### config.mk
export PLATFORM = asap7
export DESIGN_NAME = jtpopeye_colmix
export DESIGN_NICKNAME = d
export VERILOG_FILES = /design/src/rtl/jtpopeye_pkg.sv /design/src/rtl/jtgng_ram.sv /design/src/rtl/jtpopeye_colmix_prio.sv /design/src/rtl/jtpopeye_colmix.sv
export SDC_FILE = /design/constraint.sdc
export NUM_CORES = 1
export LEC_CHECK = 0
export BUFFER_PORTS_ARGS = -buffer_cell BUFx2_ASAP7_75t_R
export CAP_MARGIN = 30
export CELL_PAD_IN_SITES_DETAIL_PLACEMENT = 1
export CELL_PAD_IN_SITES_GLOBAL_PLACEMENT = 1
export CORE_MARGIN = 2
export CORE_UTILIZATION = 57
export CORNER = BC
export CTS_BUF_LIST = BUFx4_ASAP7_75t_R BUFx8_ASAP7_75t_R
export CTS_CLUSTER_SIZE = 8
export DETAILED_ROUTE_END_ITERATION = 8
export GPL_ROUTABILITY_DRIVEN = 0
export HOLD_SLACK_MARGIN = 8.0
export MAX_ROUTING_LAYER = M5
export PLACE_DENSITY_LB_ADDON = 0.1
export SETUP_SLACK_MARGIN = 50.0
export SYNTH_ARGS = -nofsm -noshare
export SYNTH_HDL_FRONTEND = slang
export SYNTH_HIERARCHICAL = 1
export SYNTH_MINIMUM_KEEP_SIZE = 0
export SYNTH_SLANG_ARGS = --single-unit
### constraint.sdc
# times in ps, capacitances in fF
create_clock -name clk -period 460 [get_ports clk]
set_clock_uncertainty 5 [all_clocks]
set_input_delay 46 -clock clk [delete_from_list [all_inputs] [get_ports clk]]
set_output_delay 46 -clock clk [all_outputs]
set_load 3 [all_outputs]
### src/rtl/jtpopeye_pkg.sv
`default_nettype none
// ============================================================================
//  Module   : jtpopeye_pkg
//  Brief    : Shared constants and layer transparency rules for the colour
//             mixer: palette map bases, RGB field widths.
//  Revision : 1.0 - initial release
// ============================================================================
package jtpopeye_pkg;

    // Palette map bases: background (two banks of 16), object, text
    localparam logic [6:0] PAL_BCK = 7'h00;
    localparam logic [6:0] PAL_OBJ = 7'h20;
    localparam logic [6:0] PAL_TXT = 7'h40;

    // 3:3:2 output format, packed in the palette byte as {blue, green, red}
    localparam int RED_W   = 3;
    localparam int GREEN_W = 3;
    localparam int BLUE_W  = 2;

    // Text colour 0 is see-through
    function automatic logic txt_opaque(input logic [3:0] txtc);
        return txtc != 4'd0;
    endfunction

    // Object pixels with a zero low pair are see-through
    function automatic logic obj_opaque(input logic [4:0] objc);
        return objc[1:0] != 2'd0;
    endfunction

endpackage
`default_nettype wire

### src/rtl/jtgng_ram.sv
`default_nettype none
// ============================================================================
//  Module   : jtgng_ram
//  Brief    : Single-port RAM, synchronous write and synchronous read with
//             one clk of read latency.
//  Revision : 1.0 - initial release
// ============================================================================
module jtgng_ram #(
    parameter int aw = 7,
    parameter int dw = 8
) (
    input  logic          clk,
    input  logic [aw-1:0] i_addr,
    input  logic [dw-1:0] i_data,
    input  logic          i_we,
    output logic [dw-1:0] o_q
);

    logic [dw-1:0] r_mem [0:(1<<aw)-1];

    // Write-first is not needed: the read sees the old word on a write clk
    always_ff @(posedge clk) begin
        if (i_we) r_mem[i_addr] <= i_data;
        o_q <= r_mem[i_addr];
    end

endmodule
`default_nettype wire

### src/rtl/jtpopeye_colmix_prio.sv
`default_nettype none
// ============================================================================
//  Module   : jtpopeye_colmix_prio
//  Brief    : Combinational layer priority (text > object > background) and
//             palette address formation. Also flags a masked background as
//             forced black.
//  Revision : 1.0 - initial release
// ============================================================================
module jtpopeye_colmix_prio
    import jtpopeye_pkg::*;
(
    input  logic       i_bank,
    input  logic [3:0] i_bakc,
    input  logic [4:0] i_objc,
    input  logic [3:0] i_txtc,
    input  logic [2:0] i_gfx_en,
    output logic [6:0] o_addr,
    output logic       o_black
);

    // Highest-priority opaque, enabled layer picks the palette entry
    always_comb begin
        o_addr  = PAL_BCK | {2'b00, i_bank, i_bakc};
        o_black = ~i_gfx_en[0];
        if (i_gfx_en[2] && txt_opaque(i_txtc)) begin
            o_addr  = PAL_TXT | {3'b000, i_txtc};
            o_black = 1'b0;
        end else if (i_gfx_en[1] && obj_opaque(i_objc)) begin
            o_addr  = PAL_OBJ | {2'b00, i_objc};
            o_black = 1'b0;
        end
    end

endmodule
`default_nettype wire

### src/rtl/jtpopeye_colmix.sv
`default_nettype none
// ============================================================================
//  Module   : jtpopeye_colmix
//  Brief    : Final pixel stage. Resolves layer priority, applies the CPU
//             background bank, reads the downloadable 128x8 palette and
//             emits 3:3:2 RGB with blanking delayed to match the pipeline.
//             Optional: define JTPOPEYE_LAYER_MASK_EN to add gfx_en[2:0]
//             (bit0 background, bit1 object, bit2 text).
//  Revision : 1.0 - initial release
// ============================================================================
module jtpopeye_colmix
    import jtpopeye_pkg::*;
#(
    parameter int BLANK_DLY = 2
) (
    input  logic               clk,
    input  logic               rst_n,
    input  logic               pxl_cen,
    input  logic               cpu_cen,
    input  logic               pal_cs_n,
    input  logic [7:0]         DD,
    input  logic [4:0]         BAKC,
    input  logic [4:0]         OBJC,
    input  logic [3:0]         TXTC,
    input  logic               HB,
    input  logic               VB,
    input  logic [6:0]         prog_addr,
    input  logic [7:0]         prog_data,
    input  logic               prom_we,
    input  logic               downloading,
`ifdef JTPOPEYE_LAYER_MASK_EN
    input  logic [2:0]         gfx_en,
`endif
    output logic [RED_W-1:0]   red,
    output logic [GREEN_W-1:0] green,
    output logic [BLUE_W-1:0]  blue,
    output logic               HB_out,
    output logic               VB_out
);

    logic       r_bank;
    logic [6:0] r_pal_addr;
    logic       r_black;
    logic [1:0] r_blank_dly [BLANK_DLY];  // {HB, VB} per stage
    logic [RED_W-1:0]   r_red;
    logic [GREEN_W-1:0] r_green;
    logic [BLUE_W-1:0]  r_blue;

    logic [2:0] w_gfx_en;
    logic [6:0] w_addr;
    logic       w_black;
    logic [6:0] w_ram_addr;
    logic       w_ram_we;
    logic [7:0] w_pal_q;
    logic       w_blank;
    logic       w_unused;

`ifdef JTPOPEYE_LAYER_MASK_EN
    assign w_gfx_en = gfx_en;
`else
    assign w_gfx_en = 3'b111;
`endif

    // BAKC[4] and the upper CPU data bits carry nothing for this block
    assign w_unused = &{1'b0, BAKC[4], DD[7:1]};

    jtpopeye_colmix_prio u_prio (
        .i_bank   (r_bank),
        .i_bakc   (BAKC[3:0]),
        .i_objc   (OBJC),
        .i_txtc   (TXTC),
        .i_gfx_en (w_gfx_en),
        .o_addr   (w_addr),
        .o_black  (w_black)
    );

    // Download owns the palette port; otherwise it only ever reads
    assign w_ram_addr = downloading ? prog_addr : r_pal_addr;
    assign w_ram_we   = downloading & prom_we;

    jtgng_ram #(.aw(7), .dw(8)) u_pal (
        .clk    (clk),
        .i_addr (w_ram_addr),
        .i_data (prog_data),
        .i_we   (w_ram_we),
        .o_q    (w_pal_q)
    );

    // CPU bank register; stage 1 sees the value held before this edge
    always_ff @(posedge clk or negedge rst_n) begin
        if (!rst_n)                   r_bank <= 1'b0;
        else if (cpu_cen && !pal_cs_n) r_bank <= DD[0];
    end

    // Stage 1: latch the selected palette address and the black override
    always_ff @(posedge clk or negedge rst_n) begin
        if (!rst_n) begin
            r_pal_addr <= 7'd0;
            r_black    <= 1'b0;
        end else if (pxl_cen) begin
            r_pal_addr <= w_addr;
            r_black    <= w_black;
        end
    end

    // Blanking delay line: first stage samples HB/VB, the last drives
    // HB_out/VB_out and resets to "blanked"
    generate
        for (genvar i = 0; i < BLANK_DLY; i++) begin : g_blank_dly
            localparam logic [1:0] c_rst = (i == BLANK_DLY-1) ? 2'b11 : 2'b00;
            if (i == 0) begin : g_first
                // Entry stage of the blanking delay
                always_ff @(posedge clk or negedge rst_n) begin
                    if (!rst_n)       r_blank_dly[i] <= c_rst;
                    else if (pxl_cen) r_blank_dly[i] <= {HB, VB};
                end
            end else begin : g_next
                // Shift stage of the blanking delay
                always_ff @(posedge clk or negedge rst_n) begin
                    if (!rst_n)       r_blank_dly[i] <= c_rst;
                    else if (pxl_cen) r_blank_dly[i] <= r_blank_dly[i-1];
                end
            end
        end
    endgenerate

    // Blanking that travels alongside the colour entering stage 2
    assign w_blank = |r_blank_dly[BLANK_DLY-2] | downloading | r_black;

    // Stage 2: register palette byte as 3:3:2 RGB, black when blanked
    always_ff @(posedge clk or negedge rst_n) begin
        if (!rst_n) begin
            r_red   <= '0;
            r_green <= '0;
            r_blue  <= '0;
        end else if (pxl_cen) begin
            if (w_blank) begin
                r_red   <= '0;
                r_green <= '0;
                r_blue  <= '0;
            end else begin
                r_red   <= w_pal_q[2:0];
                r_green <= w_pal_q[5:3];
                r_blue  <= w_pal_q[7:6];
            end
        end
    end

    assign red    = r_red;
    assign green  = r_green;
    assign blue   = r_blue;
    assign HB_out = r_blank_dly[BLANK_DLY-1][1];
    assign VB_out = r_blank_dly[BLANK_DLY-1][0];

endmodule
`default_nettype wire

### asap7_excerpts/config.mk
# Some lines of asap7/config.mk
# The design's config.mk overrides what is set with ?=.
export DONT_USE_CELLS          = *x1p*_ASAP7* *xp*_ASAP7*
export DONT_USE_CELLS          += SDF* ICG*
export IO_PLACER_H             ?= M4
export IO_PLACER_V             ?= M5
export MIN_ROUTING_LAYER       ?= M2
export MIN_CLK_ROUTING_LAYER   ?= M4
export MAX_ROUTING_LAYER       ?= M7
### asap7_excerpts/tech.lef
# Some lines of asap7/lef/asap7_tech_1x_201209.lef
LAYER M1
  TYPE ROUTING ;
  DIRECTION VERTICAL ;
  PITCH 0.036 ;
  WIDTH 0.018 ;
END M1
LAYER M2
  TYPE ROUTING ;
  DIRECTION HORIZONTAL ;
  WIDTH 0.018 ;
  PITCH 0.045 0.036 ;
END M2
LAYER M3
  TYPE ROUTING ;
  DIRECTION VERTICAL ;
  PITCH 0.036 ;
  WIDTH 0.018 ;
END M3
LAYER M4
  TYPE ROUTING ;
  DIRECTION HORIZONTAL ;
  PITCH 0.048 ;
  WIDTH 0.024 ;
END M4
LAYER M5
  TYPE ROUTING ;
  DIRECTION VERTICAL ;
  PITCH 0.048 ;
  WIDTH 0.024 ;
END M5
LAYER M6
  TYPE ROUTING ;
  DIRECTION HORIZONTAL ;
  PITCH 0.064 ;
  WIDTH 0.032 ;
END M6
LAYER M7
  TYPE ROUTING ;
  DIRECTION VERTICAL ;
  PITCH 0.064 ;
  WIDTH 0.032 ;
  TYPE ROUTING ;
  DIRECTION VERTICAL ;
END M7
# Some lines of asap7/lef/asap7sc7p5t_28_R_1x_220121a.lef
SITE asap7sc7p5t
  CLASS CORE ;
  SIZE 0.054 BY 0.270 ;
END asap7sc7p5t
### asap7_excerpts/setRC.tcl
# Some lines of asap7/setRC.tcl
# Resistance in kohm and capacitance in fF, per um of wire. Final timing uses extracted values instead.
set_layer_rc -layer M2 -resistance 4.62311E-02 -capacitance 1.84542E-01
set_layer_rc -layer M3 -resistance 3.63251E-02 -capacitance 1.53955E-01
set_layer_rc -layer M4 -resistance 2.03083E-02 -capacitance 1.89434E-01
set_layer_rc -layer M5 -resistance 1.93005E-02 -capacitance 1.71593E-01
set_layer_rc -layer M6 -resistance 1.18619E-02 -capacitance 1.76146E-01
set_layer_rc -layer M7 -resistance 1.25311E-02 -capacitance 1.47030E-01
set_wire_rc -signal -resistance 3.23151E-02 -capacitance 1.73323E-01
set_wire_rc -clock -resistance 5.13971E-02 -capacitance 1.44549E-01
### asap7_excerpts/cells.lib
/* Excerpt of the cell library that the flow read, with its values unchanged. Cells: for some kinds
   of gate, the type with the most total area after synthesis of the first run. Some cells of the
   worst setup path after synthesis of the first run are included. Delay tables are given for some
   arcs of that path, cut to the rows and columns near its slews and loads. Of an arc's conditions,
   only those that set its delay on the path are kept. Units and nominal conditions, the same in
   each file, are given once. Everything else is left out. */
/* asap7/lib/NLDM/asap7sc7p5t_AO_RVT_FF_nldm_211120.lib.gz */
library (asap7sc7p5t_AO_RVT_FF_nldm_211120) {
  delay_model : table_lookup;
  capacitive_load_unit (1,ff);
  leakage_power_unit : "1pW";
  time_unit : "1ps";
  voltage_unit : "1V";
  nom_temperature : 0;
  nom_voltage : 0.77;
  operating_conditions (PVT_0P77V_0C) {
    process : 1;
    temperature : 0;
    voltage : 0.77;
  }
  lu_table_template (delay_template_7x7_x1) {
    variable_1 : input_net_transition;
    variable_2 : total_output_net_capacitance;
  }
  cell (AO21x1_ASAP7_75t_R) {
    area : 0.08748;
    leakage_power () {
      value : 82.0151;
    }
    pin (Y) {
      direction : output;
      function : "(A1 * A2) + (B)";
      max_capacitance : 46.08;
      timing () {
        related_pin : "A1";
        timing_sense : positive_unate;
        timing_type : combinational;
        cell_fall (delay_template_7x7_x1) {
          index_1 ("20, 40");
          index_2 ("0.72, 1.44");
          values ( \
            "18.6259, 20.8265", \
            "22.8343, 25.0844" \
          );
        }
      }
    }
    pin (A1) {
      direction : input;
      capacitance : 0.620008;
    }
    pin (A2) {
      direction : input;
      capacitance : 0.634173;
    }
    pin (B) {
      direction : input;
      capacitance : 0.634463;
    }
  }
}
/* asap7/lib/NLDM/asap7sc7p5t_INVBUF_RVT_FF_nldm_220122.lib.gz */
library (asap7sc7p5t_INVBUF_RVT_FF_nldm_211120) {
  lu_table_template (delay_template_7x7_x1) {
    variable_1 : input_net_transition;
    variable_2 : total_output_net_capacitance;
  }
  cell (BUFx2_ASAP7_75t_R) {
    area : 0.0729;
    pin (Y) {
      direction : output;
      function : "A";
      max_capacitance : 92.16;
      timing () {
        related_pin : "A";
        timing_sense : positive_unate;
        timing_type : combinational;
        cell_fall (delay_template_7x7_x1) {
          index_1 ("5, 10, 20, 40");
          index_2 ("2.88, 5.76, 11.52");
          values ( \
            "15.6055, 19.421, 26.363", \
            "17.2451, 21.0313, 27.9712", \
            "20.3794, 24.1683, 31.066", \
            "25.2633, 29.1814, 36.1697" \
          );
        }
      }
    }
    pin (A) {
      direction : input;
      capacitance : 0.577042;
    }
  }
  cell (BUFx3_ASAP7_75t_R) {
    area : 0.08748;
    pin (Y) {
      direction : output;
      function : "A";
      max_capacitance : 92.16;
      timing () {
        related_pin : "A";
        timing_sense : positive_unate;
        timing_type : combinational;
        cell_fall (delay_template_7x7_x1) {
          index_1 ("5, 10, 20");
          index_2 ("5.76, 11.52");
          values ( \
            "16.5021, 21.2998", \
            "18.1104, 22.91", \
            "21.196, 26.0084" \
          );
        }
      }
    }
    pin (A) {
      direction : input;
      capacitance : 0.693513;
    }
  }
  cell (BUFx6f_ASAP7_75t_R) {
    area : 0.1458;
    pin (Y) {
      direction : output;
      function : "A";
      max_capacitance : 184.32;
      timing () {
        related_pin : "A";
        timing_sense : positive_unate;
        timing_type : combinational;
        cell_fall (delay_template_7x7_x1) {
          index_1 ("5, 10, 20");
          index_2 ("5.76, 11.52");
          values ( \
            "13.293, 16.0337", \
            "14.9841, 17.745", \
            "18.0847, 20.795" \
          );
        }
      }
    }
    pin (A) {
      direction : input;
      capacitance : 1.33316;
    }
  }
}
/* asap7/lib/NLDM/asap7sc7p5t_OA_RVT_FF_nldm_211120.lib.gz */
library (asap7sc7p5t_OA_RVT_FF_nldm_211120) {
  lu_table_template (delay_template_7x7_x1) {
    variable_1 : input_net_transition;
    variable_2 : total_output_net_capacitance;
  }
  cell (OA21x2_ASAP7_75t_R) {
    area : 0.10206;
    pin (Y) {
      direction : output;
      function : "(A1 * B) + (A2 * B)";
      max_capacitance : 92.16;
      timing () {
        related_pin : "B";
        timing_sense : positive_unate;
        timing_type : combinational;
        when : "(A1 * !A2)";
        cell_rise (delay_template_7x7_x1) {
          index_1 ("5, 10, 20");
          index_2 ("1.44, 2.88, 5.76");
          values ( \
            "16.2206, 18.7715, 23.1502", \
            "17.1387, 19.688, 24.067", \
            "18.9316, 21.4773, 25.8598" \
          );
        }
      }
    }
    pin (A1) {
      direction : input;
      capacitance : 0.618357;
    }
    pin (A2) {
      direction : input;
      capacitance : 0.64849;
    }
    pin (B) {
      direction : input;
      capacitance : 0.636321;
    }
  }
}
/* asap7/lib/NLDM/asap7sc7p5t_SIMPLE_RVT_FF_nldm_211120.lib.gz */
library (asap7sc7p5t_SIMPLE_RVT_FF_nldm_250407) {
  lu_table_template (delay_template_7x7) {
    variable_1 : input_net_transition;
    variable_2 : total_output_net_capacitance;
  }
  cell (NAND2x1_ASAP7_75t_R) {
    area : 0.08748;
    pin (Y) {
      direction : output;
      function : "(!A) + (!B)";
      max_capacitance : 46.08;
      timing () {
        related_pin : "B";
        timing_sense : negative_unate;
        timing_type : combinational;
        cell_rise (delay_template_7x7) {
          index_1 ("10, 20");
          index_2 ("0.72, 1.44, 2.88");
          values ( \
            "7.80387, 9.91639, 13.8902", \
            "10.0462, 12.84, 17.2648" \
          );
        }
      }
    }
    pin (A) {
      direction : input;
      capacitance : 1.07898;
    }
    pin (B) {
      direction : input;
      capacitance : 1.08055;
    }
  }
  cell (NOR2x1_ASAP7_75t_R) {
    area : 0.08748;
    cell_leakage_power : 45.8729;
    leakage_power () {
      value : 45.8729;
    }
    pin (Y) {
      direction : output;
      function : "(!A * !B)";
      max_capacitance : 46.08;
    }
    pin (A) {
      direction : input;
      capacitance : 1.08944;
    }
    pin (B) {
      direction : input;
      capacitance : 1.10419;
    }
  }
  cell (OR4x1_ASAP7_75t_R) {
    area : 0.10206;
    pin (Y) {
      direction : output;
      function : "(A) + (B) + (C) + (D)";
      max_capacitance : 46.08;
      timing () {
        related_pin : "A";
        timing_sense : positive_unate;
        timing_type : combinational;
        cell_fall (delay_template_7x7) {
          index_1 ("5, 10, 20");
          index_2 ("0.72, 1.44, 2.88");
          values ( \
            "21.6998, 24.5747, 29.284", \
            "22.7491, 25.6279, 30.3266", \
            "25.4538, 28.3186, 33.0125" \
          );
        }
      }
    }
    pin (A) {
      direction : input;
      capacitance : 0.65693;
    }
    pin (B) {
      direction : input;
      capacitance : 0.613645;
    }
    pin (C) {
      direction : input;
      capacitance : 0.612334;
    }
    pin (D) {
      direction : input;
      capacitance : 0.630443;
    }
  }
}
/* asap7/lib/NLDM/asap7sc7p5t_SEQ_RVT_FF_nldm_220123.lib */
library (asap7sc7p5t_SEQ_RVT_FF_nldm_220123) {
  cell (DFFHQNx1_ASAP7_75t_R) {
    area : 0.2916;
    leakage_power () {
      value : 150.698;
    }
    pin (QN) {
      direction : output;
      function : "IQN";
      max_capacitance : 46.08;
    }
    pin (CLK) {
      direction : input;
      capacitance : 0.52201;
    }
    pin (D) {
      direction : input;
      capacitance : 0.62135;
    }
    ff (IQN,IQNN) {
      clocked_on : "CLK";
      next_state : "!D";
    }
  }
}
Yosys cells after proc, flatten, opt, wreduce, memory -nomap -nowiden
Memory sizes are Yosys's and may differ from the RTL's. A register that Yosys moved wholly into a read port is not among the register bits.
Cells that the tools add are included.
{ "word_totals": {"ff_bits": 20, "ram_bits": 1024, "in_bits": 46, "output_inout_bits": 10, "word_cells": 23, "memories": 1} }
{ "classes": {"n_mux": 8, "bitwise_logic": 2, "reduce_logical": 5} }
{ "memory_table": {"columns": ["memory", "words", "width", "read_ports", "rd_ports_with_merged_regs", "wr", "line_no", "source"], "rows": [
  ["u_pal.r_mem", 128, 8, 1, 1, 1, "jtgng_ram.sv:19", "logic [dw-1:0] r_mem [0:(1<<aw)-1];"]
]} }
{ "ops": {"columns": ["operator", "count"], "rows": [
  ["2-to-1 mux 7 bit", 2],
  ["2-to-1 mux 3 bit", 2],
  ["2-to-1 mux 6 bit", 1],
  ["nonzero test 4 bit", 1],
  ["2-to-1 mux 1 bit", 2],
  ["2-to-1 mux 2 bit", 1],
  ["nonzero test 2 bit", 1],
  ["OR reduction 2 bit", 1],
  ["AND 1 bit", 1],
  ["logical AND 1 bit", 1],
  ["zero test 1 bit", 1],
  ["OR 1 bit", 1]
]} }

Logic depth before layout (Yosys ltp)
Gate-level depths: netlist of the first run.
{ "logic_depth": {"depth_word": 3, "depth_mapped": 14, "mapped_depth_nobuf": 9} }

By module
Netlist of the first run, hierarchy kept.
{ "by_module_without_submodules": {"columns": ["mod", "instances", "cells_each", "area_per_inst_um2", "seq_area_each_um2"], "rows": [
  ["jtgng_ram", 1, 5127, 687.214, 300.931],
  ["jtpopeye_colmix", 1, 92, 14.274, 7.961],
  ["jtpopeye_colmix_prio", 1, 23, 2.537, 0.000]
]} }

Least setup slack after synthesis of the first run
No wires, ideal clock.
{ "synth_path": {"path_kind": "in2reg", "from": "input downloading", "to": "memory u_pal.r_mem[1][5]", "setup_time_ps": 15.1, "arrival_time_ps": 290.3, "t_required_ps": 439.9, "slack_ps": 149.7, "stages": 13, "n_path_buf": 9, "path_cell_list": "BUFx6f > BUFx2 > AO21x1 > BUFx6f > BUFx3 > BUFx2 > BUFx2 > BUFx3 > OR4x1 > BUFx3 > BUFx3 > NAND2x1 > OA21x2"} }
{ "synth_rtl": {"columns": ["item", "line_no", "source"], "rows": [
  ["start, declared", "jtpopeye_colmix.sv:30", "input logic downloading,"],
  ["2-to-1 mux 7 bit", "jtpopeye_colmix.sv:78", "assign w_ram_addr = downloading ? prog_addr : r_pal_addr;"],
  ["named net w_ram_addr[1]", "jtpopeye_colmix.sv:52", "logic [6:0] w_ram_addr;"],
  ["end, declared", "jtgng_ram.sv:19", null]
]} }
The timed path passes the listed nets, and every way through them passes these cells.

Final worst setup path of the first run
{ "layout_path": {"from": "register r_pal_addr[0]", "to": "register u_pal.o_q[5], read port of u_pal.r_mem"} }
{ "layout_via": {"elab_chain_len": 1} }
{ "layout_lines": {"columns": ["item", "line_no", "source"], "rows": [
  ["start, declared", "jtpopeye_colmix.sv:42", "logic [6:0] r_pal_addr;"],
  ["start signal, assigned", "jtpopeye_colmix.sv:101", "r_pal_addr <= w_addr;"],
  ["2-to-1 mux 7 bit", "jtpopeye_colmix.sv:78", null],
  ["named net w_ram_addr[0]", "jtpopeye_colmix.sv:52", null],
  ["end, declared", "jtgng_ram.sv:16", "output logic [dw-1:0] o_q"]
]} }
The timed path passes the listed nets, and every way through them passes these cells.
A chain may end at the register's enable or synchronous reset.

Use of the excerpt's cells after synthesis of the first run
{ "synth_cell_usage": {"columns": ["cell", "count", "area_um2"], "rows": [
  ["DFFHQNx1", 1032, 300.931],
  ["AO21x1", 974, 85.206],
  ["NOR2x1", 798, 69.809],
  ["BUFx2", 472, 34.409],
  ["OA21x2", 272, 27.760],
  ["NAND2x1", 317, 27.731],
  ["BUFx3", 104, 9.098],
  ["BUFx6f", 8, 1.166],
  ["OR4x1", 11, 1.123],
  ["types not in the excerpt (39)", 1254, 146.791],
  ["total", 5242, 704.024]
]} }

Worst setup path after synthesis of the first run, arc by arc
No wires, ideal clock.
{ "synth_launch": {"path_kind": "in2reg", "port_arrival_ps": 46.0} }
{ "synth_arcs": {"columns": ["cell", "arc", "edges", "input_slew_ps", "load_cap_fF", "arc_delay_ps", "out_arrival_ps"], "rows": [
  ["BUFx6f", "A to Y", "fall to fall", 0.0, 8.05, 12.7, 58.7],
  ["BUFx2", "A to Y", "fall to fall", 10.2, 7.06, 22.7, 81.3],
  ["AO21x1", "A1 to Y", "fall to fall", 20.4, 1.33, 20.6, 101.9],
  ["BUFx6f", "A to Y", "fall to fall", 10.3, 6.78, 15.6, 117.5],
  ["BUFx3", "A to Y", "fall to fall", 9.2, 6.66, 18.6, 136.1],
  ["BUFx2", "A to Y", "fall to fall", 14.2, 5.82, 22.4, 158.5],
  ["BUFx2", "A to Y", "fall to fall", 17.5, 4.78, 22.1, 180.6],
  ["BUFx3", "A to Y", "fall to fall", 15.1, 6.91, 20.6, 201.2],
  ["OR4x1", "A to Y", "fall to fall", 14.7, 0.69, 23.9, 225.2],
  ["BUFx3", "A to Y", "fall to fall", 10.2, 7.18, 19.3, 244.5],
  ["BUFx3", "A to Y", "fall to fall", 15.0, 7.35, 21.0, 265.5],
  ["NAND2x1", "B to Y", "fall to rise", 15.4, 0.64, 8.7, 274.2],
  ["OA21x2", "B to Y", "rise to rise", 11.9, 0.62, 16.0, 290.3]
]} }
{ "synth_capture": {"arrival_time_ps": 290.3, "t_required_ps": 439.9, "slack_ps": 149.7} }

==> metrics.txt, run 1 <==
Worst Path Arrival=between 400 and 500 ps; Layout Nets=between 5,000 and 6,000; Root Driver=BUFx8_ASAP7_75t_R; via count of the first global-routing pass=between 40,000 and 50,000; H-tree lvl count=4; total routed wire length on the M2 layer=about 7200 µm; fraction of layout instances using a drive strength above 1=23.23%; Top FF cell, synth=DFFHQNx1_ASAP7_75t_R; final wirelength=approximately 19,000 µm; Final Hold Vio Count=0; sum of M3 wire segment lengths after detailed routing=8900 µm; global-route wire length before repair=27,070 µm; syn avg cell area=between 0.1 and 0.15 µm²; clock period minus final worst setup slack=approximately 380 ps; register cell area after layout=between 300 and 400 µm²; CTS tree=built; sum of overflow across all layers after global routing=0; cell area power density=between 10,000 and 15,000 nW/µm²; number of detailed-routing iterations run before antenna repair=5; type of the worst min-delay path=primary input to flop; result of the run=completed; kind of critical path=flop to flop; flop and latch count out of synthesis=1,053; combinational family with the most area after synthesis=compound AO/OA/AOI/OAI gates; tightest slew margin relative to the limit=between 30% and 40%; maximum count of clock buffers along a single path=3; DIE WIDTH=39.14 µm; area fraction in compound gates after synthesis=between 20% and 30%; M4 layer wire length in the routed design=approximately 2300 µm; worst-margin pin slew=roughly 200 ps; crit path max fanout=25; clock insertion delay at the later pin of the skew report=roughly 80 ps; required time of the critical path=between 500 and 600 ps; clock sink total=1,053; number of distinct library cells after synthesis=between 40 and 50; Finish-stage setup viols=0; initial core utilization=between 50 and 60%; largest net degree at the start of global routing=64; setup bufs post-CTS=0; total leakage power=between 400 and 500 nW; number of I/O pins=56; sum of net half-perimeters after detailed placement=11,590 µm; # Max-Cap Violations=0; Core Area=1221 µm²; count of vias placed by the detailed router=about 50,000; xor and xnor fraction of the mapped netlist area=0%; Antenna diodes=0; share of synthesized cell area in full adder, half adder and majority cells=0%; Clock Pin Slew Worst Setup and Hold Paths=approximately 10 ps; highest clock rate=2598 MHz; Worst Setup End Kind=flop; min setup slack post-route=about 75 ps; Pins Over Slew Limit=0; post-synthesis share of cell area spent on and, or, nand and nor gates=20.42%; worst supply voltage drop on vdd=3.396 mV; post-synthesis cell area=~700 µm²; fill cell count=slightly above 8,000; Via density=9.133; Remaining DRCs=0; Detail Route Antenna Nets=0; pre-CTS setup slack=56.36 ps; number of standard-cell rows in the floorplan=roughly 130; Critical Path Start Type=flop; RSZ-0062 raised after global routing=false; register area share after synthesis=between 40 and 50%; Initial DRC Count=1,071; Die ar.=1532 µm²; proportion of synthesized flip-flops having asynchronous set or reset=1.994%; multi-input combinational cell area=between 300 and 400 µm²; post-route clock period utilization=between 80% and 90%; Syn Inst Count=5,242; YS warnings=34; area growth from synthesis to layout=2.129%; Setup TNS=0 ps; total CTS buffers=~150; Vert. Die Dim=between 30 and 40 µm; Global Route Usage Sum=a little under a fifth; average routed wire per standard cell=approximately 3.5 µm; total of buffers placed on input and output ports=47
==> cell usage in the layout, fill, tap and decap left out, types with 71 or more instances in the layout <==
cell	netlist	routed
AND3x1_ASAP7_75t_R	94	94
OA211x2_ASAP7_75t_R	100	100
AO221x1_ASAP7_75t_R	71	71
BUFx3_ASAP7_75t_R	104	84
BUFx2_ASAP7_75t_R	472	93
DFFHQNx1_ASAP7_75t_R	1032	1032
OR3x1_ASAP7_75t_R	183	183
NOR2x1_ASAP7_75t_R	798	798
BUFx8_ASAP7_75t_R	0	156
OA22x2_ASAP7_75t_R	116	116
INVx1_ASAP7_75t_R	131	131
AND2x2_ASAP7_75t_R	136	136
OA21x2_ASAP7_75t_R	272	272
AO21x1_ASAP7_75t_R	974	971
OAI22x1_ASAP7_75t_R	123	123
NAND2x1_ASAP7_75t_R	317	315
==> state kept, by name, summed over array words and instances, names as in the netlist <==
name and flops:
green 3, u_pal/r_mem 1024, red 3, HB_out 1, VB_out 1, u_pal/o_q 8
r_pal_addr 7, r_bank 1, r_blank_dly 2, blue 2, r_black 1
==> worst max-delay path: stages, from the launching register on <==
cell	delay [ps]
DFFASRHQNx1_ASAP7_75t_R	46
NOR2x1_ASAP7_75t_R	11
AO21x2_ASAP7_75t_R	40
INVx3_ASAP7_75t_R	45
NAND2x2_ASAP7_75t_R	28
BUFx6f_ASAP7_75t_R	21
OA222x2_ASAP7_75t_R	35
OA211x2_ASAP7_75t_R	22
AOI211x1_ASAP7_75t_R	12
OA33x2_ASAP7_75t_R	37
OA211x2_ASAP7_75t_R	29
==> kinds of logic after synthesis <==
| family | Yosys count |
|---|---|
| AO/OA/AOI/OAI | 1843 |
| buffers and inverters | 722 |
| flip-flops | 1053 |
| other | 1 |
| AND/OR/NAND/NOR | 1623 |
==> path summary, 6_finish.rpt <==
path                       depth (start not counted)          start  slack (ps)                   to
min reg2reg                                        2   u_pal/o_q[6]          39              blue[0]
max                                               10  r_pal_addr[0]          75         u_pal/o_q[5]
min in group asynchronous                          6          rst_n          27               r_bank
max reg2reg                                       10  r_pal_addr[0]          75         u_pal/o_q[5]
min                                                3   prog_data[6]          18  u_pal/r_mem[105][6]
max in group asynchronous                          6          rst_n         376               HB_out
==> synthesized netlist by cell type (36+ instances only) <==
library cell / number / share of area [%]
NAND2x1_ASAP7_75t_R: 317 / 3.9
OR3x1_ASAP7_75t_R: 183 / 2.3
OA22x2_ASAP7_75t_R: 116 / 2.4
NOR2x1_ASAP7_75t_R: 798 / 9.9
OA222x2_ASAP7_75t_R: 36 / 0.89
AO221x1_ASAP7_75t_R: 71 / 1.5
OR2x2_ASAP7_75t_R: 41 / 0.51
BUFx2_ASAP7_75t_R: 472 / 4.9
OAI22x1_ASAP7_75t_R: 123 / 2.5
DFFHQNx1_ASAP7_75t_R: 1032 / 43
OAI21x1_ASAP7_75t_R: 41 / 0.68
INVx1_ASAP7_75t_R: 131 / 0.81
OA21x2_ASAP7_75t_R: 272 / 3.9
AND2x2_ASAP7_75t_R: 136 / 1.7
BUFx3_ASAP7_75t_R: 104 / 1.3
AND3x1_ASAP7_75t_R: 94 / 1.2
OA211x2_ASAP7_75t_R: 100 / 1.7
AO21x1_ASAP7_75t_R: 974 / 12
==> through the flow <==
step | instance area (µm²) | instances | util (%) | hold WS, ps | power [mW]
6_report | 719.0 | 5390 | 58.90 | 18.06 | 9.303
2_1_floorplan | 705.2 | 5270 | - | 15.21 | 6.276
3_5_place_dp | 685.9 | 5167 | 56.19 | 39.14 | 6.558
5_1_grt | 719.0 | 5390 | 58.90 | 9.491 | 9.499
3_3_place_gp | 685.2 | 5165 | 56.14 | 39.13 | 6.534
4_1_cts | 717.6 | 5381 | 58.79 | 9.387 | 9.277
==> area by class of cell <==
class                   instances  area share (%)
clock buffers                 164           3.910
flip-flops and latches       1053           42.96
multi-input cells            3466           47.87
well taps                     323           1.310
inverters                     135          0.8436
tie cells                      29          0.1764
clock inverters                 3         0.03042
repair buffers                217           2.898
==> layer usage <==
layer | GRT usage, % | vias up | share of wire [%]
M1 | - | 17580 | -
M2 | 34.25 | 28070 | 38
M3 | 28.75 | 3239 | 47
M4 | 3.995 | 340 | 12
M5 | 2.711 | 0 | 2.4
M6 | - | 0 | 0
M7 | - | - | 0
==> report_power, final <==
group	total, mW	internal [mW]	leakage (nW)	switching (mW)
Clock	2.80	1.57	24.5	1.23
Sequential	4.52	4.19	136	0.324
Combinational	1.99	1.05	281	0.941
==> repair_timing <==
item | 4_1_cts | 5_1_grt
hold endpoints to repair | 75 | 36
hold buffers | 47 | 6
resized for setup | 0 | 0
Note: power is estimated with default switching activity, not from simulation.
==> inputs of run 2 (changes only) <==
--- a/config.mk
+++ b/config.mk
@@ -10,7 +10,7 @@
 export CELL_PAD_IN_SITES_DETAIL_PLACEMENT = 1
 export CELL_PAD_IN_SITES_GLOBAL_PLACEMENT = 1
 export CORE_MARGIN = 2
-export CORE_UTILIZATION = 57
+export CORE_UTILIZATION = 53
 export CORNER = BC
 export CTS_BUF_LIST = BUFx4_ASAP7_75t_R BUFx8_ASAP7_75t_R
 export CTS_CLUSTER_SIZE = 8
==> constraint.sdc (replaced) <==
# times in ps, capacitances in fF
create_clock -name clk -period 370 [get_ports clk]
set_clock_uncertainty 5 [all_clocks]
set_input_delay 37 -clock clk [delete_from_list [all_inputs] [get_ports clk]]
set_output_delay 37 -clock clk [all_outputs]
set_load 3 [all_outputs]
==> metrics.txt, run 2 (synthesized netlist as in run 1, its figures left out) <==
Global Route Usage Sum=17.93%; min-delay src=prog_data[2]; result of the run=completed; final wirelength=19,580 µm; count of vias placed by the detailed router=approximately 50,000; most frequent cells in the layout=DFFHQNx1_ASAP7_75t_R, AO21x1_ASAP7_75t_R, NOR2x1_ASAP7_75t_R, NAND2x1_ASAP7_75t_R, OA21x2_ASAP7_75t_R; type of the worst min-delay path=primary input to flop; CTS tree=built; Vert. Die Dim=approximately 40 µm; Critical Path Start Type=flop; r2r setup slk=between 40 and 50 ps; via count of the first global-routing pass=around 44,000; clock sink total=~1,100; sum of overflow across all layers after global routing=0; Final Hold Vio Count=0; total of buffers placed on input and output ports=47; total CTS buffers=149; largest net degree at the start of global routing=slightly below 70; kind of critical path=flop to flop; cell area power density=between 15,000 and 20,000 nW/µm²; initial core utilization=around 54%; fraction of power consumed by combinational cells=between 20 and 25%; RSZ-0062 raised after global routing=true; switching power share of the total=a little over a quarter; # Max-Cap Violations=0; Layout Nets=roughly 5,300; clock period minus final worst setup slack=roughly 330 ps; Largest register FFs=roughly 1,000; worst supply voltage drop on vdd=5.077 mV; part of the total power dissipated in the clock network=between 20% and 30%; required time of the critical path=~430 ps; worst-margin pin slew=230.0 ps; global-route wire length before repair=between 20,000 and 30,000 µm; fill cell count=between 8,000 and 9,000; H-tree lvl count=4; Remaining DRCs=0; total leakage power=approximately 470 nW; M4 demand-to-capacity share in global routing=3.262%; Setup TNS=0 ps; highest clock rate=3031 MHz; Finish-stage setup viols=0; reg2reg start=r_pal_addr[2]; register bank with the most flops=u_pal/r_mem; clock insertion delay at the later pin of the skew report=roughly 80 ps; M2 demand-to-capacity share in global routing=33.97%; leading cell type in the layout, fill and taps excluded=DFFHQNx1_ASAP7_75t_R; Detail Route Antenna Nets=0; sum of net half-perimeters after detailed placement=between 10,000 and 15,000 µm; Core Area=between 1000 and 1500 µm²; Die ar.=roughly 1600 µm²; share of total power in sequential cells=a little under half; Root Driver=BUFx8_ASAP7_75t_R; average routed wire per standard cell=between 3 and 4 µm; crit path max fanout=29; Pins Over Slew Limit=0; Worst Setup End Kind=flop; number of detailed-routing iterations run before antenna repair=4; post-route clock period utilization=approximately 89%; fraction of layout instances using a drive strength above 1=between 20% and 30%; leading registers by flop count=u_pal/r_mem (1024), u_pal/o_q (8), r_pal_addr (7); Worst Path Arrival=391 ps; utilization after layout=56.89%; Int Power=between 8 and 9 mW; crit path from=r_pal_addr[2]; GR Util M3=27.85%; number of I/O pins=between 50 and 60; Via density=8.785; DIE WIDTH=about 40 µm; Initial DRC Count=roughly 1,200; number of standard-cell rows in the floorplan=about 130; tightest slew margin relative to the limit=28.12%; Power Total=~12 mW; switching component of the power=3.169 mW; Antenna diodes=0; Clock Pin Slew Worst Setup and Hold Paths=approximately 11 ps; most crowded layer after global routing=M2; maximum count of clock buffers along a single path=3; area growth from synthesis to layout=6.240%
## run 2: changes by cell type in the layout (fill, tap and decap cells not counted), moves of 4 or more
cell,change
AND2x2_ASAP7_75t_R,-6
AND2x4_ASAP7_75t_R,+6
AO21x1_ASAP7_75t_R,-4
AO21x2_ASAP7_75t_R,+4
BUFx12f_ASAP7_75t_R,+21
BUFx2_ASAP7_75t_R,+17
BUFx3_ASAP7_75t_R,+151
BUFx4_ASAP7_75t_R,+10
BUFx4f_ASAP7_75t_R,+6
BUFx6f_ASAP7_75t_R,+42
## run 2: repair_timing
| action | CTS | global route |
|---|---|---|
| hold buffers | 67 | 3 |
| pin swaps | 3 | 32 |
| gates cloned | 1 | 9 |
| hold endpoints to repair | 151 | 18 |
| gates resized for setup | 22 | 73 |
| endpoints found under the setup margin | 184 | 242 |
| setup buffers | 14 | 22 |
## run 2: area by class of cell
| cell class | count | area [µm²] | share of cell area, % |
|---|---|---|---|
| multi-input combinational | 3466 | 345.3 | 46.16 |
| sequential | 1053 | 308.9 | 41.30 |
| timing repair buffer | 462 | 47.98 | 6.415 |
| clock buffer | 163 | 27.86 | 3.725 |
| tap | 336 | 9.798 | 1.310 |
| inverter | 135 | 6.124 | 0.8187 |
| tie | 29 | 1.268 | 0.1696 |
| clock inverter | 9 | 0.7727 | 0.1033 |
## run 2: worst paths after layout
path,end,cells past startpoint
min reg2reg,u_pal/r_mem[125][7],2
min in group asynchronous,r_pal_addr[5],7
max in group asynchronous,r_pal_addr[2],8
min,u_pal/r_mem[55][2],3
max,u_pal/o_q[2],11
max reg2reg,u_pal/o_q[2],11
## run 2: worst max-delay path, stage by stage, from the launching register on
cell	delay [ps]
DFFASRHQNx1_ASAP7_75t_R	45
NOR2x1_ASAP7_75t_R	10
AO21x2_ASAP7_75t_R	28
BUFx6f_ASAP7_75t_R	21
BUFx12f_ASAP7_75t_R	14
AND2x2_ASAP7_75t_R	31
AO21x1_ASAP7_75t_R	17
OA222x2_ASAP7_75t_R	24
OA211x2_ASAP7_75t_R	27
AO21x1_ASAP7_75t_R	19
OA211x2_ASAP7_75t_R	26
AOI211x1_ASAP7_75t_R	11
## run 2: through the flow
| step | instance area, µm² | cells | hold WS [ps] | setup slack (ps) |
|---|---|---|---|---|
| after floorplan | 705.2 | 5270 | 6.208 | 68.67 |
| after global placement | 704.4 | 5363 | 39.10 | 16.92 |
| after detailed placement | 704.4 | 5363 | 39.16 | 15.97 |
| after CTS | 740.5 | 5617 | 9.088 | 46.83 |
| after global routing | 748.0 | 5653 | 8.356 | 38.58 |
| final | 748.0 | 5653 | 16.77 | 40.10 |
## run 2: routing by layer
layer  wire length [µm]  vias to the layer above  part of all wire, %
M3                 9368                     2914                   48
M1                    -                    18070                    -
M6                    0                        0                    0
M4                 2242                      292                   11
M7                    0                        -                    0
M5                  307                        0                  1.6
M2                 7665                    28390                   39
## run 2: power groups by stage
stage	Sequential, mW	Combinational [mW]	Clock (mW)
floorplan	5.70	2.10	0
global placement	5.74	2.46	0
detailed placement	5.74	2.48	0
CTS	5.62	2.53	3.50
global route	5.64	2.70	3.65
finish	5.62	2.61	3.49
==> inputs of run 3 (changes only) <==
--- a/config.mk
+++ b/config.mk
@@ -7,10 +7,8 @@
 export LEC_CHECK = 0
 export BUFFER_PORTS_ARGS = -buffer_cell BUFx2_ASAP7_75t_R
 export CAP_MARGIN = 30
-export CELL_PAD_IN_SITES_DETAIL_PLACEMENT = 1
-export CELL_PAD_IN_SITES_GLOBAL_PLACEMENT = 1
 export CORE_MARGIN = 2
-export CORE_UTILIZATION = 53
+export CORE_UTILIZATION = 60
 export CORNER = BC
 export CTS_BUF_LIST = BUFx4_ASAP7_75t_R BUFx8_ASAP7_75t_R
 export CTS_CLUSTER_SIZE = 8
@@ -18,7 +16,7 @@
 export GPL_ROUTABILITY_DRIVEN = 0
 export HOLD_SLACK_MARGIN = 8.0
 export MAX_ROUTING_LAYER = M5
-export PLACE_DENSITY_LB_ADDON = 0.1
+export PLACE_DENSITY = 0.79
 export SETUP_SLACK_MARGIN = 50.0
 export SYNTH_ARGS = -nofsm -noshare
 export SYNTH_HDL_FRONTEND = slang
==> metrics.txt, run 3 (synthesized netlist as in run 1, its figures left out) <==
result of the run=completed; Pins Over Slew Limit=0; instance count along the most critical hold path=3; utilization after layout=63.80%; Finish-stage setup viols=0; worst supply voltage drop on vdd=between 4 and 5 mV; Die ar.=roughly 1500 µm²; Int Power=between 8 and 9 mW; clock period minus final worst setup slack=approximately 330 ps; Core Area=~1200 µm²; most frequent cells in the layout=DFFHQNx1_ASAP7_75t_R, AO21x1_ASAP7_75t_R, NOR2x1_ASAP7_75t_R, NAND2x1_ASAP7_75t_R, OA21x2_ASAP7_75t_R; via count of the first global-routing pass=42,440; part of the total power dissipated in the clock network=~30%; clock sink total=1,053; kind of critical path=flop to flop; leading registers by flop count=u_pal/r_mem (1024), u_pal/o_q (8), r_pal_addr (7); highest clock rate=between 2000 and 3000 MHz; Clock Pin Slew Worst Setup and Hold Paths=~11 ps; count of vias placed by the detailed router=49,670; largest net degree at the start of global routing=62; Layout Nets=5,312; switching power share of the total=around a quarter; R2R Path End=u_pal/o_q[2]; RSZ-0062 raised after global routing=true; switching component of the power=slightly above 3 mW; clock insertion delay at the later pin of the skew report=approximately 80 ps; min-delay src=prog_data[3]; number of detailed-routing iterations run before antenna repair=5; DIE WIDTH=about 38 µm; sum of net half-perimeters after detailed placement=11,090 µm; depth of the most critical reg-to-reg path=10; fraction of power consumed by combinational cells=between 20% and 30%; cell total after placement=between 5,000 and 6,000; reg2reg start=r_pal_addr[1]; cell area after placement=701.7 µm²; Initial DRC Count=between 1,000 and 1,500; Setup TNS=0 ps; number of standard-cell rows in the floorplan=around 130; worst-margin pin slew=about 200 ps; post-route clock period utilization=approximately nine tenths; Detail Route Antenna Nets=0; H-tree lvl count=4; Power Total=11.67 mW; Worst Path Arrival=slightly below 400 ps; Critical Path Start Type=flop; type of the worst min-delay path=primary input to flop; total leakage power=approximately 470 nW; required time of the critical path=~430 ps; r2r setup slk=37 ps; CTS tree=built; area of all placed cells without fillers=about 740 µm²; leading cell type in the layout, fill and taps excluded=DFFHQNx1_ASAP7_75t_R; number of I/O pins=between 50 and 60; Global Route Usage Sum=around 18%; final non-filler cell total=roughly 5,600; total CTS buffers=between 100 and 150; # Max-Cap Violations=0; area growth from synthesis to layout=5.384%; Antenna diodes=0; crit path max fanout=26; maximum count of clock buffers along a single path=3; global-route wire length before repair=~25,000 µm; Via density=8.863; Remaining DRCs=0; hold endpoint=u_pal/r_mem[121][3]; sum of overflow across all layers after global routing=0; total of buffers placed on input and output ports=47; initial core utilization=about 60%; sum of M3 wire segment lengths after detailed routing=around 8000 µm; fraction of layout instances using a drive strength above 1=between 20% and 30%; min setup slack post-route=~37 ps; tightest slew margin relative to the limit=36.17%; final wirelength=about 18,000 µm; pre-CTS setup slack=approximately 22 ps; total routed wire length on the M2 layer=approximately 6200 µm; hold_ws=17.03 ps; Worst Setup End Kind=flop; Root Driver=BUFx8_ASAP7_75t_R; Vert. Die Dim=38.25 µm; register bank with the most flops=u_pal/r_mem; fill cell count=between 5,000 and 6,000; average routed wire per standard cell=~3.1 µm; cell area power density=~16,000 nW/µm²; share of total power in sequential cells=48.1%; M4 layer wire length in the routed design=2851 µm; Largest register FFs=around 1,000; Final Hold Vio Count=0
[run 3: power by group through the flow]
stage,clock [mW],sequential (mW),combinational [mW]
floorplan,0,5.70,2.10
global placement,0,5.73,2.41
CTS,3.49,5.62,2.48
detailed placement,0,5.74,2.43
global route,3.63,5.64,2.62
finish,3.50,5.62,2.55
[run 3: area by class of cell]
cell class / instances / area (µm²) / area share (%)
repair buffers: 431 / 42.69 / 5.754
well taps: 316 / 9.215 / 1.242
flip-flops and latches: 1053 / 308.9 / 41.63
multi-input cells: 3467 / 344.9 / 46.48
tie cells: 29 / 1.268 / 0.1710
clock inverters: 8 / 0.6561 / 0.08843
inverters: 135 / 6.065 / 0.8175
clock buffers: 165 / 28.29 / 3.812
[run 3: timing repair]
action,4_1_cts,5_1_grt
endpoints found under the setup margin,162,113
gates cloned,2,5
resized for setup,27,33
hold buffers,62,0
endpoints found under the hold margin,132,0
setup buffers,14,22
pin swaps,6,17
[run 3: how the worst max path moves through the flow]
stage                             start                  to  slack [ps]  cells past startpoint
after CTS                 r_pal_addr[0]        u_pal/o_q[2]          50                     12
final                     r_pal_addr[1]        u_pal/o_q[2]          37                     10
after floorplan             downloading   u_pal/r_mem[1][5]          69                     13
after global placement      downloading        u_pal/o_q[6]          24                     11
after global routing      r_pal_addr[1]        u_pal/o_q[2]          31                     10
after detailed placement    downloading  u_pal/r_mem[10][2]          22                     10
[run 3: worst max-delay path: stages (launching register included)]
cell and delay [ps]:
DFFASRHQNx1_ASAP7_75t_R 45, NOR2x1_ASAP7_75t_R 11, AO21x2_ASAP7_75t_R 31, OR2x2_ASAP7_75t_R 33, BUFx6f_ASAP7_75t_R 21, OA22x2_ASAP7_75t_R 31
OA222x2_ASAP7_75t_R 19, OA211x2_ASAP7_75t_R 28, OR3x1_ASAP7_75t_R 21, OA211x2_ASAP7_75t_R 29, AOI211x1_ASAP7_75t_R 11
[run 3: routing by layer]
| layer | vias to the layer above | share of wire (%) | GRT usage, % |
|---|---|---|---|
| M7 | - | 0 | - |
| M6 | 0 | 0 | - |
| M5 | 0 | 2.2 | 2.468 |
| M4 | 360 | 16 | 4.468 |
| M3 | 4140 | 47 | 27.17 |
| M2 | 27160 | 35 | 32.91 |
| M1 | 18020 | - | - |
